==> config.mk <==
export PLATFORM = asap7
export DESIGN_NAME = bcd_count_ctrl
export DESIGN_NICKNAME = d
export VERILOG_FILES = /design/src/rtl/bcd_count_ctrl.sv
export SDC_FILE = /design/constraint.sdc
export NUM_CORES = 1
export LEC_CHECK = 0
export ABC_AREA = 1
export BUFFER_PORTS_ARGS = -buffer_cell BUFx2_ASAP7_75t_R
export CORE_AREA = 1.5 1.5 10.4 14.1
export CORNER = TC
export DETAILED_ROUTE_END_ITERATION = 12
export DIE_AREA = 0 0 11.9 15.6
export PLACE_DENSITY = 0.66
export SKIP_LAST_GASP = 1
export SYNTH_ARGS = -nofsm -noshare
export SYNTH_HDL_FRONTEND = slang
export SYNTH_SLANG_ARGS = --single-unit
==> constraint.sdc <==
# times in ps, capacitances in fF
create_clock -name CLK -period 559 [get_ports CLK]
set_clock_uncertainty 20 [all_clocks]
set_input_delay 111.8 -clock CLK [delete_from_list [all_inputs] [get_ports CLK]]
set_output_delay 111.8 -clock CLK [all_outputs]
set_load 1 [all_outputs]
==> src/rtl/bcd_count_ctrl.sv <==
// Sequencing controller for a two-digit BCD up-counter: loads the target,
// runs the counter, detects completion, optionally auto-restarts, watches for stalls.
module bcd_count_ctrl #(
  parameter int LOAD_CYCLES = 2,
  parameter int HOLD_CYCLES = 20,
  parameter int WDOG_MARGIN = 8
) (
  input  logic       CLK,
  input  logic       RST,
  input  logic       start,
  input  logic       abort,
  input  logic       repeat_en,
  input  logic [6:0] max_in,
  input  logic [3:0] digit_1,
  input  logic [3:0] digit_2,
  output logic       run,
  output logic [6:0] max_count,
  output logic       busy,
  output logic       done,
  output logic       fault,
  output logic [7:0] pass_count
);

  typedef enum logic [2:0] {IDLE, LOAD, RUN, DONE, FAULT} state_t;

  state_t      state_q, state_d;
  logic [7:0]  tmr_q, tmr_d;
  logic [9:0]  wdog_q, wdog_d;
  logic [6:0]  max_q, max_d;
  logic        done_q, done_d;
  logic [7:0]  pass_q, pass_d;

  logic [6:0]  tens, ones;
  logic        hit, load_end, hold_end, wdog_end;

  // Target is always <= 99, so both quotient and remainder fit a BCD nibble.
  assign tens     = max_q / 7'd10;
  assign ones     = max_q % 7'd10;
  assign hit      = ({digit_2, digit_1} == {tens[3:0], ones[3:0]});
  assign load_end = (tmr_q == 8'(LOAD_CYCLES - 1));
  assign hold_end = (tmr_q >= 8'(HOLD_CYCLES - 1));
  assign wdog_end = (wdog_q == ({3'b000, max_q} + 10'(WDOG_MARGIN)));

  always_comb begin
    state_d = state_q;
    case (state_q)
      IDLE:    if (start) state_d = LOAD;
      LOAD:    if (load_end) state_d = RUN;
      RUN:     if (hit) state_d = DONE;
               else if (wdog_end) state_d = FAULT;
      DONE:    if (start || (repeat_en && hold_end)) state_d = LOAD;
      FAULT:   if (start) state_d = LOAD;
      default: state_d = IDLE;
    endcase
    if (abort) state_d = IDLE;

    // Shared dwell timer for LOAD and DONE; restarts from 0 on every state change.
    tmr_d = 8'd0;
    if ((state_d == state_q) && ((state_q == LOAD) || (state_q == DONE)) && (tmr_q != 8'hFF))
      tmr_d = tmr_q + 8'd1;

    wdog_d = ((state_q == RUN) && (state_d == RUN)) ? wdog_q + 10'd1 : 10'd0;

    max_d = max_q;
    if ((state_d == LOAD) && (state_q != LOAD))
      max_d = (max_in > 7'd99) ? 7'd99 : max_in;

    done_d = (state_d == DONE) && (state_q != DONE);

    pass_d = pass_q;
    if (abort) pass_d = 8'd0;
    else if (done_d && (pass_q != 8'hFF)) pass_d = pass_q + 8'd1;
  end

  always_ff @(posedge CLK) begin
    if (RST) begin
      state_q <= IDLE;
      tmr_q   <= 8'd0;
      wdog_q  <= 10'd0;
      max_q   <= 7'd0;
      done_q  <= 1'b0;
      pass_q  <= 8'd0;
    end else begin
      state_q <= state_d;
      tmr_q   <= tmr_d;
      wdog_q  <= wdog_d;
      max_q   <= max_d;
      done_q  <= done_d;
      pass_q  <= pass_d;
    end
  end

  // run stays high in DONE so the counter holds its final value.
  assign run        = (state_q == RUN) || (state_q == DONE);
  assign busy       = (state_q == LOAD) || (state_q == RUN);
  assign fault      = (state_q == FAULT);
  assign done       = done_q;
  assign max_count  = max_q;
  assign pass_count = pass_q;

endmodule

======== Word level (Yosys, flattened, before mapping) ========
Cells that the tools add are included.
storage, ports and cells
  bits in read-only memories .............. 0
  word-level logic and storage cells ...... 55
  bits in latches ......................... 0
  memory bits (writable) .................. 0
  register bits ........................... 37
  memories ................................ 0
  input port bits ......................... 20
  output and inout port bits .............. 19
cells by class
  equal/unequal tests ..................... 15
  magnitude comparators ................... 2
  shift-type cells ........................ 0
  multiplexer cells ....................... 8
  bitwise logic cells ..................... 2
  reduce and logical (&&, ||, !) cells .... 16
  multiply operators ...................... 0
  add/sub/neg operators ................... 4
  divide/modulo/power cells ............... 2
operators with widths
  kind                     number
  $mux W3                  6
  $add A8 B1 Y8 const B    2
  $ne A8 B8 Y1 const B     2
  $eq A3 B2 Y1 const B     4
  $pmux W3 S4              1
  $add A10 B1 Y10 const B  1
  $eq A10 B8 Y1            1
  $add A7 B4 Y8 const B    1
  $eq A8 B1 Y1 const B     1
  $eq A8 B8 Y1             1
  $ge A8 B5 Y1 const B     1
  $reduce_or A2 Y1         4
  $div A7 B4 Y7 const B    1
  $gt A7 B7 Y1 const B     1
  $logic_and A1 B1 Y1      7
  $mod A7 B4 Y7 const B    1
  $mux W7                  1
  $eq A3 B1 Y1 const B     2
  $logic_or A1 B1 Y1       4
  $eq A3 B3 Y1             1
  $eq A3 B3 Y1 const B     1
  $logic_not A3 Y1         1
  $ne A3 B1 Y1 const B     1
  $ne A3 B2 Y1 const B     1
  $not A1 Y1               2

======== Depth between registers and ports, before layout ========
Gate-level depths: netlist (run 1).
  word-level depth ........................ 11
  mapped depth ............................ 25
  mapped depth without buffers ............ 23

======== Worst setup path before layout (run 1) ========
Ideal clock, no wire load.
  kind .................................... reg2reg
  start point ............................. reg max_q[6], in the netlist max_count[6]
  end point ............................... reg tmr_q[0]
  period minus slack after synthesis ...... 566.2 ps
  buffers on the path ..................... 0
  library setup time ...................... 21.2 ps
  data required time ...................... 517.8 ps
  slack ................................... -7.2 ps
  arrival time ............................ 524.9 ps
  cell stages (with the launch flop) ...... 19
  path through ............................ DFFHQNx1 -> INVx4 -> AND3x1 -> INVx2 -> OAI21x1 -> NAND2x2 -> NAND2x2 -> INVx2 -> AOI21x1 -> NOR2x2 -> NOR2x2 -> XNOR2x2 -> XOR2x2 -> AOI21x1 -> NAND3x2 -> AOI21x1 -> AND3x1 -> NAND2x2 -> NOR2x2
between the ends
  longest elaborated chain between the ends .. 11
  elaborated cells on any way between the ends .. 14
  those cells by class .................... add/sub: 1; div: 2; eq/ne: 3; mux: 4; bitwise: 1; reduce/logical: 3
ends and longest elaborated chain
  what                                                                   line  RTL
  from (decl)                                                            29    logic [6:0] max_q, max_d;
  from (signal assigned)                                                 87    max_q <= max_d;
  parallel branches: the longest is 3 deep, another holds $mod A7 B4 Y7  n/a
  $mux W3 (*)                                                            49    RUN: if (hit) state_d = DONE;
  $pmux W3 S4 (*)                                                        46    case (state_q)
  $mux W3 (*)                                                            55    if (abort) state_d = IDLE;
  $eq A3 B3 Y1 (*)                                                       59    if ((state_d == state_q) && ((state_q == LOAD) || (state_q == DONE)) && (tmr_q != 8'hFF))
  $logic_and A1 B1 Y1 (*) (2 in a row)                                   59
  $not A1 Y1 (no line) (*)                                               n/a
  $reduce_or A2 Y1 (no line) (*)                                         n/a
  to (signal assigned)                                                   85    tmr_q <= tmr_d;
  to (decl)                                                              27    logic [7:0] tmr_q, tmr_d;
Mark *: on every way between the ends.
A chain may end at the register's enable or synchronous reset.

======== Final worst setup path (run 1) ========
  start point ............................. reg max_q[4], in the netlist max_count[4]
  end point ............................... reg pass_q[3], in the netlist pass_count[3]
between the ends
  longest elaborated chain between the ends .. 9
  elaborated cells on any way between the ends .. 12
  those cells by class .................... add/sub: 1; div: 2; eq/ne: 3; mux: 4; reduce/logical: 2
ends and longest elaborated chain
  what                                                                   line  RTL
  parallel branches: the longest is 3 deep, another holds $mod A7 B4 Y7  n/a
  $mux W3 (*)                                                            49
  $pmux W3 S4 (*)                                                        46
  $mux W3 (*)                                                            55
  $eq A3 B2 Y1 (*)                                                       68    done_d = (state_d == DONE) && (state_q != DONE);
  $logic_and A1 B1 Y1 (*)                                                68
  $logic_and A1 B1 Y1 (*)                                                72    else if (done_d && (pass_q != 8'hFF)) pass_d = pass_q + 8'd1;
  to (signal assigned)                                                   89    pass_q <= pass_d;
  to (decl)                                                              31    logic [7:0] pass_q, pass_d;
Marks and branches as above.

==> results.yml, run 1 <==
global_route:
  grt_pass1_wl_um: 1270
  grt_max_degree: 12
  first_global_vias: 2756
  track_usage: 0.0522
  grt_remaining_overflow: 0
power_and_ir_drop:
  power.leakage_nw: 46.5
  powerDensity_mw_per_mm2: 3870
  peakVddDrop_mv: 1.21
  total_power_mw: 0.198
timing:
  max_freq_mhz: 1830
  hold_viol: 0
  max_slew_margin: 0.718
  setup_viol: 0
  fin_ws_ps: 13.0
  period_minus_slack_ps: 546
  tightest_slew_ps: 90.2
  fin_crit_sh: 0.977
  grt_setup_unrepaired: "true"
  slew_violations: 0
worst_setup_path:
  critPathMaxFanout: 8
  end_kind: "register"
  crit_arrival_ps: 568
  crit_chain: "AND3x4, INVx2, OAI21x1, NAND2x2, NAND2x2, INVx2, AOI21x1, NAND2x2, AOI21x1, INVx2, NAND2x1, INVx1, OAI21x1, NAND2x1, NOR2x2, NAND3x2, BUFx3, AOI21x1, NAND3x2, NAND2x1, AOI21x1"
  startpoint_type: "register"
  cp_slowest_stage_delay_ps: 81
  crit_slowest_cell: "DFFHQNx2"
  crit_top_cell: "AOI21x1"
  cp.buffers_inverters: 5
  cp.required_ps: 581
  path_class: "reg -> reg"
  cpLargestDelayFamily: "simple AND/OR/NAND/NOR gates"
clocking:
  root_buffer: "BUFx4"
  clkSinkCount: 37
  cts_tree: "built"
  cts_buffers: 5
  clk-insertion-delay-late_ps: 56
  clkSlewWorstSetupHoldPaths_ps: 22
  clockBufferDepth: 2
  htreeDepth: 2
detailed_routing:
  wl_per_cell_um: 1.50
  drc: 0
  firstDrtPassIters: 3
  avgViaCountPerCell: 5.68
  vias: 2867
  wirelength_um: 755
  drt_iter0_markers: 38
  drtAntennaViolNets: 0
logic_synthesis:
  netlist.area_leader.share: 0.252
  syn_inst: 350
  ys_warn_count: 1
  netlist_area_um2: 42.7
  yosys-top-cells-area: "DFFHQNx1 (25%), XOR2x2 (9.8%), NAND2x1 (9.2%)"
  ys_types: 34
  synth_nets: 370
  synth_area_per_cell_um2: 0.122
  ys_seq_elements: 37
  synth_largest_area_cell: "DFFHQNx1"
  yosysSeqAreaShare: 0.252
final_layout:
  area_growth_pct: 19.4
  drive_gt1_frac: 0.375
  final_common_cell: "INVx1"
  fin_nets: 433
  n_antenna_cell: 0
  multiInputGateArea_um2: 28.6
  nFillCells: 586
  layout_common_cells: "INVx1 (58), NAND2x1 (44), BUFx2 (38)"
  final_util: 0.464
  regArea_um2: 10.8
floorplan:
  die_w_um: 11.9
  fp.dieArea_um2: 186
  initial_core_util: 0.389
  ios: 39
  num_rows: 46
  core_area_um2: 110
  die_h_um: 15.6
min_path:
  hold_path.class: "reg -> reg"
placement:
  io_buffers: 38
  dp_slack_ps: -15.1
  gp_congestion: 0.550
  hpwl_um: 628
outcome:
  outcome: "complete, no violations"
run:
  maxCapViolations: 0
layer usage:
metal	part of all wire	track usage	wire length [µm]	vias up
M1	-	-	-	1223
M2	0.38	0.108	288	1522
M3	0.52	0.110	395	104
M4	0.065	0.0167	49	18
M5	0.028	0.0172	21	0
M6	0	0	0	0
M7	0	0	0	-
flip-flops by register name (all words and copies together) (netlist names):
signal and count:
done 1, max_count 7, pass_count 8, state_q 3, tmr_q 8, wdog_q 10
synth_stat cells:
library cell and count:
AOI21x1 24, NOR2x2 12, BUFx2 3, XOR2x2 26, INVx5 1, BUFx4f 2, NAND2x1 45, AND3x1 17
AO221x1 1, NAND3x1 11, OR3x1 5, AND4x1 1, INVx1 58, XNOR2x2 7, OAI21x1 19, AND5x1 1
AOI211x1 3, NAND3x2 4, OA21x2 7, NOR3x1 1, OR4x1 2, OA211x2 1, INVx4 1, INVx2 3
NAND2x2 5, XOR2x1 1, AND2x2 12, AO21x1 6, INVx3 1, AO32x1 2, BUFx6f 1, NOR2x1 28
OA22x2 2, DFFHQNx1 37
per-stage QoR:
step	TNS, ps	std cells	area (µm²)	hold slack (ps)
after CTS	0	496	49.9	50.6
after detailed placement	-170	486	48.7	50.7
after floorplan	-11.5	350	42.8	51.5
after global placement	-30.4	486	48.7	51.3
after global routing	-115	505	51.0	50.3
final	0	505	51.0	50.5
final timing paths:
path	cells past startpoint	end	slack [ps]	startpoint
worst max register to register	21	pass_count[3]	13	max_count[4]
worst min-delay path	2	pass_count[7]	50	pass_count[7]
worst min register to register	2	pass_count[7]	50	pass_count[7]
worst max-delay path	21	pass_count[3]	13	max_count[4]
logic make-up after synthesis:
kind of cell,share of synthesized area
flip-flops,0.252
XOR/XNOR,0.128
AO/OA/AOI/OAI,0.177
buffers and inverters,0.0836
AND/OR/NAND/NOR,0.359
worst register-to-register path, delay by kind of cell (launching register included):
kind	cells	stage delay, ps
compound gates	6	110
buf+inv	5	77
flops	1	81
simple gates	10	245
timing repair:
item	in CTS	in global routing
hold buffers	0	0
hold endpoints to repair	0	0
endpoints found under the setup margin	20	33
setup buffers	3	9
gates resized for setup	1	5
pin swaps	1	17
final cells by class:
cell class / instances / area share
clock inverters: 1 / 0.00143
multi-input cells: 243 / 0.561
repair buffers: 62 / 0.101
well taps: 92 / 0.0526
clock buffers: 6 / 0.0140
flip-flops and latches: 37 / 0.212
inverters: 64 / 0.0583
power breakdown:
| part | switching, mW | internal [mW] |
|---|---|---|
| clock network | 0.0256 | 0.0244 |
| logic | 0.0357 | 0.0302 |
| registers | 0.00203 | 0.0795 |
Note: power is estimated with default switching activity, not from simulation.
==> run 2: changes to the inputs <==
--- a/config.mk
+++ b/config.mk
@@ -11,7 +11,7 @@
 export CORNER = TC
 export DETAILED_ROUTE_END_ITERATION = 12
 export DIE_AREA = 0 0 11.9 15.6
-export PLACE_DENSITY = 0.66
+export PLACE_DENSITY = 0.64
 export SKIP_LAST_GASP = 1
 export SYNTH_ARGS = -nofsm -noshare
 export SYNTH_HDL_FRONTEND = slang
==> constraint.sdc (replaced) <==
# times in ps, capacitances in fF
create_clock -name CLK -period 680 [get_ports CLK]
set_clock_uncertainty 20 [all_clocks]
set_input_delay 136 -clock CLK [delete_from_list [all_inputs] [get_ports CLK]]
set_output_delay 136 -clock CLK [all_outputs]
set_load 1 [all_outputs]
==> run 2 against run 1 <==
Net effect:
- total power is 17% lower
- worst hold slack better by 1.6 ps
- non-clock buffer count is 23 lower
- highest routed layer unchanged
- largest power group unchanged
- cell count is 4.4% lower
- critical path type unchanged
==> results.yml, run 2 (same netlist as run 1, synthesis figures left out) <==
floorplan:
  num_rows: 46
  ios: 39
  core_area_um2: 110
  die_h_um: 15.6
  die_w_um: 11.9
  fp.dieArea_um2: 186
  initial_core_util: 0.389
worst_setup_path:
  crit_top_cell: "AOI21x1"
  crit_arrival_ps: 652
  cp_slowest_stage_delay_ps: 90
  path_class: "reg -> reg"
  critPathMaxFanout: 11
  crit_chain: "INVx5, NAND2x2, AOI21x1, OAI21x1, NAND2x2, NAND2x2, INVx2, AOI21x1, NAND2x2, NAND3x2, AOI21x1, XOR2x2, AOI21x1, NAND3x2, AOI21x1, NAND2x1, AND2x2, NOR2x1"
  startpoint_type: "register"
  end_kind: "register"
  crit_slowest_cell: "DFFHQNx1"
  cp.required_ps: 713
placement:
  io_buffers: 38
  dp_cells: 475
  dp_slack_ps: 59.4
  gp_congestion: 0.537
  hpwl_um: 640
clocking:
  hold_buffers: 0
  cts_resized: 0
  clk-insertion-delay-late_ps: 56
  htreeDepth: 2
  cts_buffers: 5
  postCtsSetupRepairBufs: 0
  cts_tree: "built"
  root_buffer: "BUFx4"
  clkSlewWorstSetupHoldPaths_ps: 23
  clockBufferDepth: 2
  clkSinkCount: 37
final_layout:
  layout_common_cells: "INVx1 (58), NAND2x1 (45), BUFx2 (39)"
  multiInputGateArea_um2: 28.4
  n_antenna_cell: 0
  area_growth_pct: 13.9
  largest-register: "wdog_q"
  drive_gt1_frac: 0.330
  regArea_um2: 10.8
  final_common_cell: "INVx1"
  final_cells: 483
  largest_reg_flops: 10
  fin_nets: 410
  nFillCells: 596
timing:
  slew_violations: 0
  max_freq_mhz: 1620
  period_minus_slack_ps: 619
  fin_crit_sh: 0.910
  tightest_slew_ps: 104
  setup_viol: 0
  max_slew_margin: 0.676
  hold_viol: 0
  fin_ws_ps: 61.2
  tns_ps: 0
  grt_setup_unrepaired: "false"
detailed_routing:
  drt_iter0_markers: 28
  drtAntennaViolNets: 0
  avgViaCountPerCell: 5.73
  vias: 2769
  firstDrtPassIters: 3
  wirelength_um: 749
  wl_per_cell_um: 1.55
  drc: 0
global_route:
  grt_remaining_overflow: 0
  first_global_vias: 2743
  grt_max_degree: 12
  track_usage: 0.0516
  grt_pass1_wl_um: 1250
min_path:
  hold_path.class: "reg -> reg"
power_and_ir_drop:
  power.leakage_nw: 41.9
  peakVddDrop_mv: 1.06
  powerDensity_mw_per_mm2: 3350
outcome:
  outcome: "complete, no violations"
run:
  maxCapViolations: 0
==> run 2: worst paths after layout <==
| path | from | endpoint | slack [ps] | cells after the start |
|---|---|---|---|---|
| setup / recovery | max_count[4] | max_count[5] | 61 | 18 |
| hold / removal | pass_count[7] | pass_count[7] | 52 | 2 |
| setup reg to reg | max_count[4] | max_count[5] | 61 | 18 |
| hold reg to reg | pass_count[7] | pass_count[7] | 52 | 2 |
==> run 2: per-layer routing <==
layer / share of wire / GRT usage / wire (µm) / vias up
M2: 0.38 / 0.101 / 283 / 1474
M5: 0.025 / 0.0161 / 19 / 0
M1: - / - / - / 1178
M3: 0.53 / 0.114 / 398 / 98
M4: 0.063 / 0.0173 / 47 / 19
M6: 0 / 0 / 0 / 0
M7: 0 / 0 / 0 / -
==> run 2: final cells by class <==
class | count | area share
clock buffers | 8 | 0.0204
multi-input cells | 243 | 0.583
well taps | 92 | 0.0551
repair buffers | 39 | 0.0587
inverters | 64 | 0.0611
flip-flops and latches | 37 | 0.222
==> run 2: worst max-delay path: cells and delay by family, from the launching register on <==
family	cells	cell delay, ps
compound gates	6	175
xor+xnor	1	43
buf+inv	2	33
flops	1	90
simple gates	9	247
==> run 2: power by group <==
part	total [mW]	leakage (nW)	switching, mW	internal [mW]
registers	0.0673	8.13	0.00193	0.0654
clock network	0.0485	1.28	0.0215	0.0270
logic	0.0473	32.5	0.0279	0.0193
total	0.163	41.9	0.0513	0.112
==> run 2: per-stage QoR <==
stage               total power, mW  hold WS, ps   util  cell area, µm²
floorplan                     0.111         51.5      -            42.7
global placement              0.117         52.1  0.434            47.7
detailed placement            0.117         52.5  0.434            47.7
CTS                           0.164         52.7  0.443            48.7
global route                  0.168         55.4  0.443            48.7
finish                        0.163         52.1  0.443            48.7
==> run 3: changes to the inputs <==
--- a/config.mk
+++ b/config.mk
@@ -13,6 +13,7 @@
 export DIE_AREA = 0 0 11.9 15.6
 export PLACE_DENSITY = 0.64
 export SKIP_LAST_GASP = 1
+export SLEW_MARGIN = 20
 export SYNTH_ARGS = -nofsm -noshare
 export SYNTH_HDL_FRONTEND = slang
 export SYNTH_SLANG_ARGS = --single-unit
==> constraint.sdc (replaced) <==
# times in ps, capacitances in fF
create_clock -name CLK -period 615 [get_ports CLK]
set_clock_uncertainty 20 [all_clocks]
set_input_delay 123 -clock CLK [delete_from_list [all_inputs] [get_ports CLK]]
set_output_delay 123 -clock CLK [all_outputs]
set_load 1 [all_outputs]
==> run 3 against run 2 <==
Net effect:
- global-route usage about the same
- fmax up 6.7%
- critical path type unchanged
- count of clock-buffer cells in the layout unchanged
- wire length up 0.27%
- via count down 0.14%
- sequential share of layout area down 0.21 points
- highest routed layer unchanged
- first-iteration DRC count down 43%
- flip-flop and latch count unchanged
- total power up 8.9%
==> results.yml, run 3 (same netlist as run 1, synthesis figures left out) <==
outcome:
  outcome: "complete, no violations"
worst_setup_path:
  cp.buffers_inverters: 4
  rr_startpoint: "max_count[6]"
  cp.required_ps: 639
  crit_start: "max_count[6]"
  rrSetupSlack_ps: 35
  critPathMaxFanout: 6
  startpoint_type: "register"
  rr_endpoint: "tmr_q[3]"
  crit_slowest_cell: "DFFHQNx1"
  path_class: "reg -> reg"
  cpLargestDelayFamily: "simple AND/OR/NAND/NOR gates"
  crit_chain: "INVx4, AND3x1, INVx2, OAI21x1, NAND2x2, NAND2x2, INVx2, AOI21x1, NAND2x2, NAND3x2, AOI21x1, XOR2x2, AOI21x1, NAND3x2, AOI21x1, AND3x1, NAND2x2, BUFx6f, NOR2x2"
  cp_slowest_stage_delay_ps: 75
  end_kind: "register"
  crit_arrival_ps: 604
  reg2reg_depth: 19
timing:
  slew_violations: 0
  hold_slack_ps: 52.6
  max_freq_mhz: 1720
  grt_setup_unrepaired: "false"
  max_slew_margin: 0.708
  hold_viol: 0
  tns_ps: 0
  period_minus_slack_ps: 580
  tightest_slew_ps: 93.4
  fin_crit_sh: 0.943
  setup_viol: 0
final_layout:
  n_antenna_cell: 0
  fin_nets: 415
  final_util: 0.447
  final_area_um2: 49.2
  final_common_cell: "INVx1"
  area_growth_pct: 15.1
  layout_common_cells: "INVx1 (58), NAND2x1 (44), BUFx2 (38)"
  nFillCells: 573
  largest-register: "wdog_q"
  drive_gt1_frac: 0.343
  largest_reg_flops: 10
detailed_routing:
  wl_per_cell_um: 1.54
  firstDrtPassIters: 3
  vias: 2765
  avgViaCountPerCell: 5.67
  drt_iter0_markers: 16
  drc: 0
  wirelength_um: 751
  drtAntennaViolNets: 0
floorplan:
  ios: 39
  num_rows: 46
  fp.dieArea_um2: 186
  core_area_um2: 110
  initial_core_util: 0.389
  die_h_um: 15.6
  die_w_um: 11.9
global_route:
  track_usage: 0.0519
  grt_pass1_wl_um: 1260
  grt_max_degree: 12
  grt_remaining_overflow: 0
  first_global_vias: 2806
clocking:
  cts_tree: "built"
  htreeDepth: 2
  clkSlewWorstSetupHoldPaths_ps: 22
  clk-insertion-delay-late_ps: 56
  clockBufferDepth: 2
  clkSinkCount: 37
  root_buffer: "BUFx4"
  cts_buffers: 5
placement:
  gp_congestion: 0.538
  dpl_cell_area_um2: 47.8
  io_buffers: 38
  hpwl_um: 635
min_path:
  hold_path.class: "reg -> reg"
  hold_start: "pass_count[7]"
  holdPathEnd: "pass_count[7]"
  min_delay_path_depth: 2
power_and_ir_drop:
  power_frac_clock: 0.285
  seqPwrFrac: 0.419
  switching_power_mw: 0.0561
  powerDensity_mw_per_mm2: 3610
  power.leakage_nw: 43.1
  pwr-share-comb: 0.295
  peakVddDrop_mv: 1.30
  p_int_mw: 0.121
  p_sw_frac: 0.316
run:
  maxCapViolations: 0
==> run 3: final cells by class <==
type / count / area, µm² / area share
Clock buffer: 8 / 0.948 / 0.0193
Tap cell: 92 / 2.68 / 0.0545
Sequential cell: 37 / 10.8 / 0.220
Timing Repair Buffer: 44 / 3.35 / 0.0681
Multi-Input combinational cell: 243 / 28.4 / 0.578
Inverter: 64 / 2.97 / 0.0604
==> run 3: repair_timing <==
action / CTS / global route
setup endpoints to repair: 0 / 15
resized for setup: 0 / 2
hold buffers: 0 / 0
setup buffers: 0 / 4
==> run 3: power groups by stage <==
stage | registers [mW] | logic [mW] | clock network [mW]
after floorplan | 0.0763 | 0.0463 | 0
after global placement | 0.0775 | 0.0523 | 0
after detailed placement | 0.0775 | 0.0525 | 0
after CTS | 0.0744 | 0.0527 | 0.0520
after global routing | 0.0745 | 0.0555 | 0.0541
final | 0.0744 | 0.0525 | 0.0506
==> run 3: worst max-delay path by stage <==
stage | end | slack (ps) | depth (start not counted)
after floorplan | tmr_q[0] | 49 | 18
after global placement | max_count[6] | 20 | 19
after detailed placement | max_count[5] | 12 | 19
after CTS | max_count[5] | 16 | 19
after global routing | max_count[5] | 8 | 19
final | tmr_q[3] | 35 | 19
==> run 3: metrics by stage <==
stage          std cells  total power [mW]  worst slack, ps
3_5_place_dp         476             0.130             12.5
5_1_grt              488             0.184             8.10
4_1_cts              484             0.179             16.4
6_report             488             0.178             35.3
3_3_place_gp         476             0.130             19.8
2_1_floorplan        350             0.123             48.8
==> run 3: tightest hold or removal path, delay by kind of cell (launching register included) <==
family          cells  cell delay [ps]
flops               1               50
compound gates      1               25
buf+inv             1               13
==> run 3: per-layer routing <==
| layer | vias up | wire, µm | GRT usage |
|---|---|---|---|
| M7 | - | 0 | 0 |
| M2 | 1466 | 280 | 0.103 |
| M6 | 0 | 0 | 0 |
| M1 | 1189 | - | - |
| M5 | 0 | 24 | 0.0189 |
| M4 | 26 | 49 | 0.0169 |
| M3 | 84 | 397 | 0.111 |
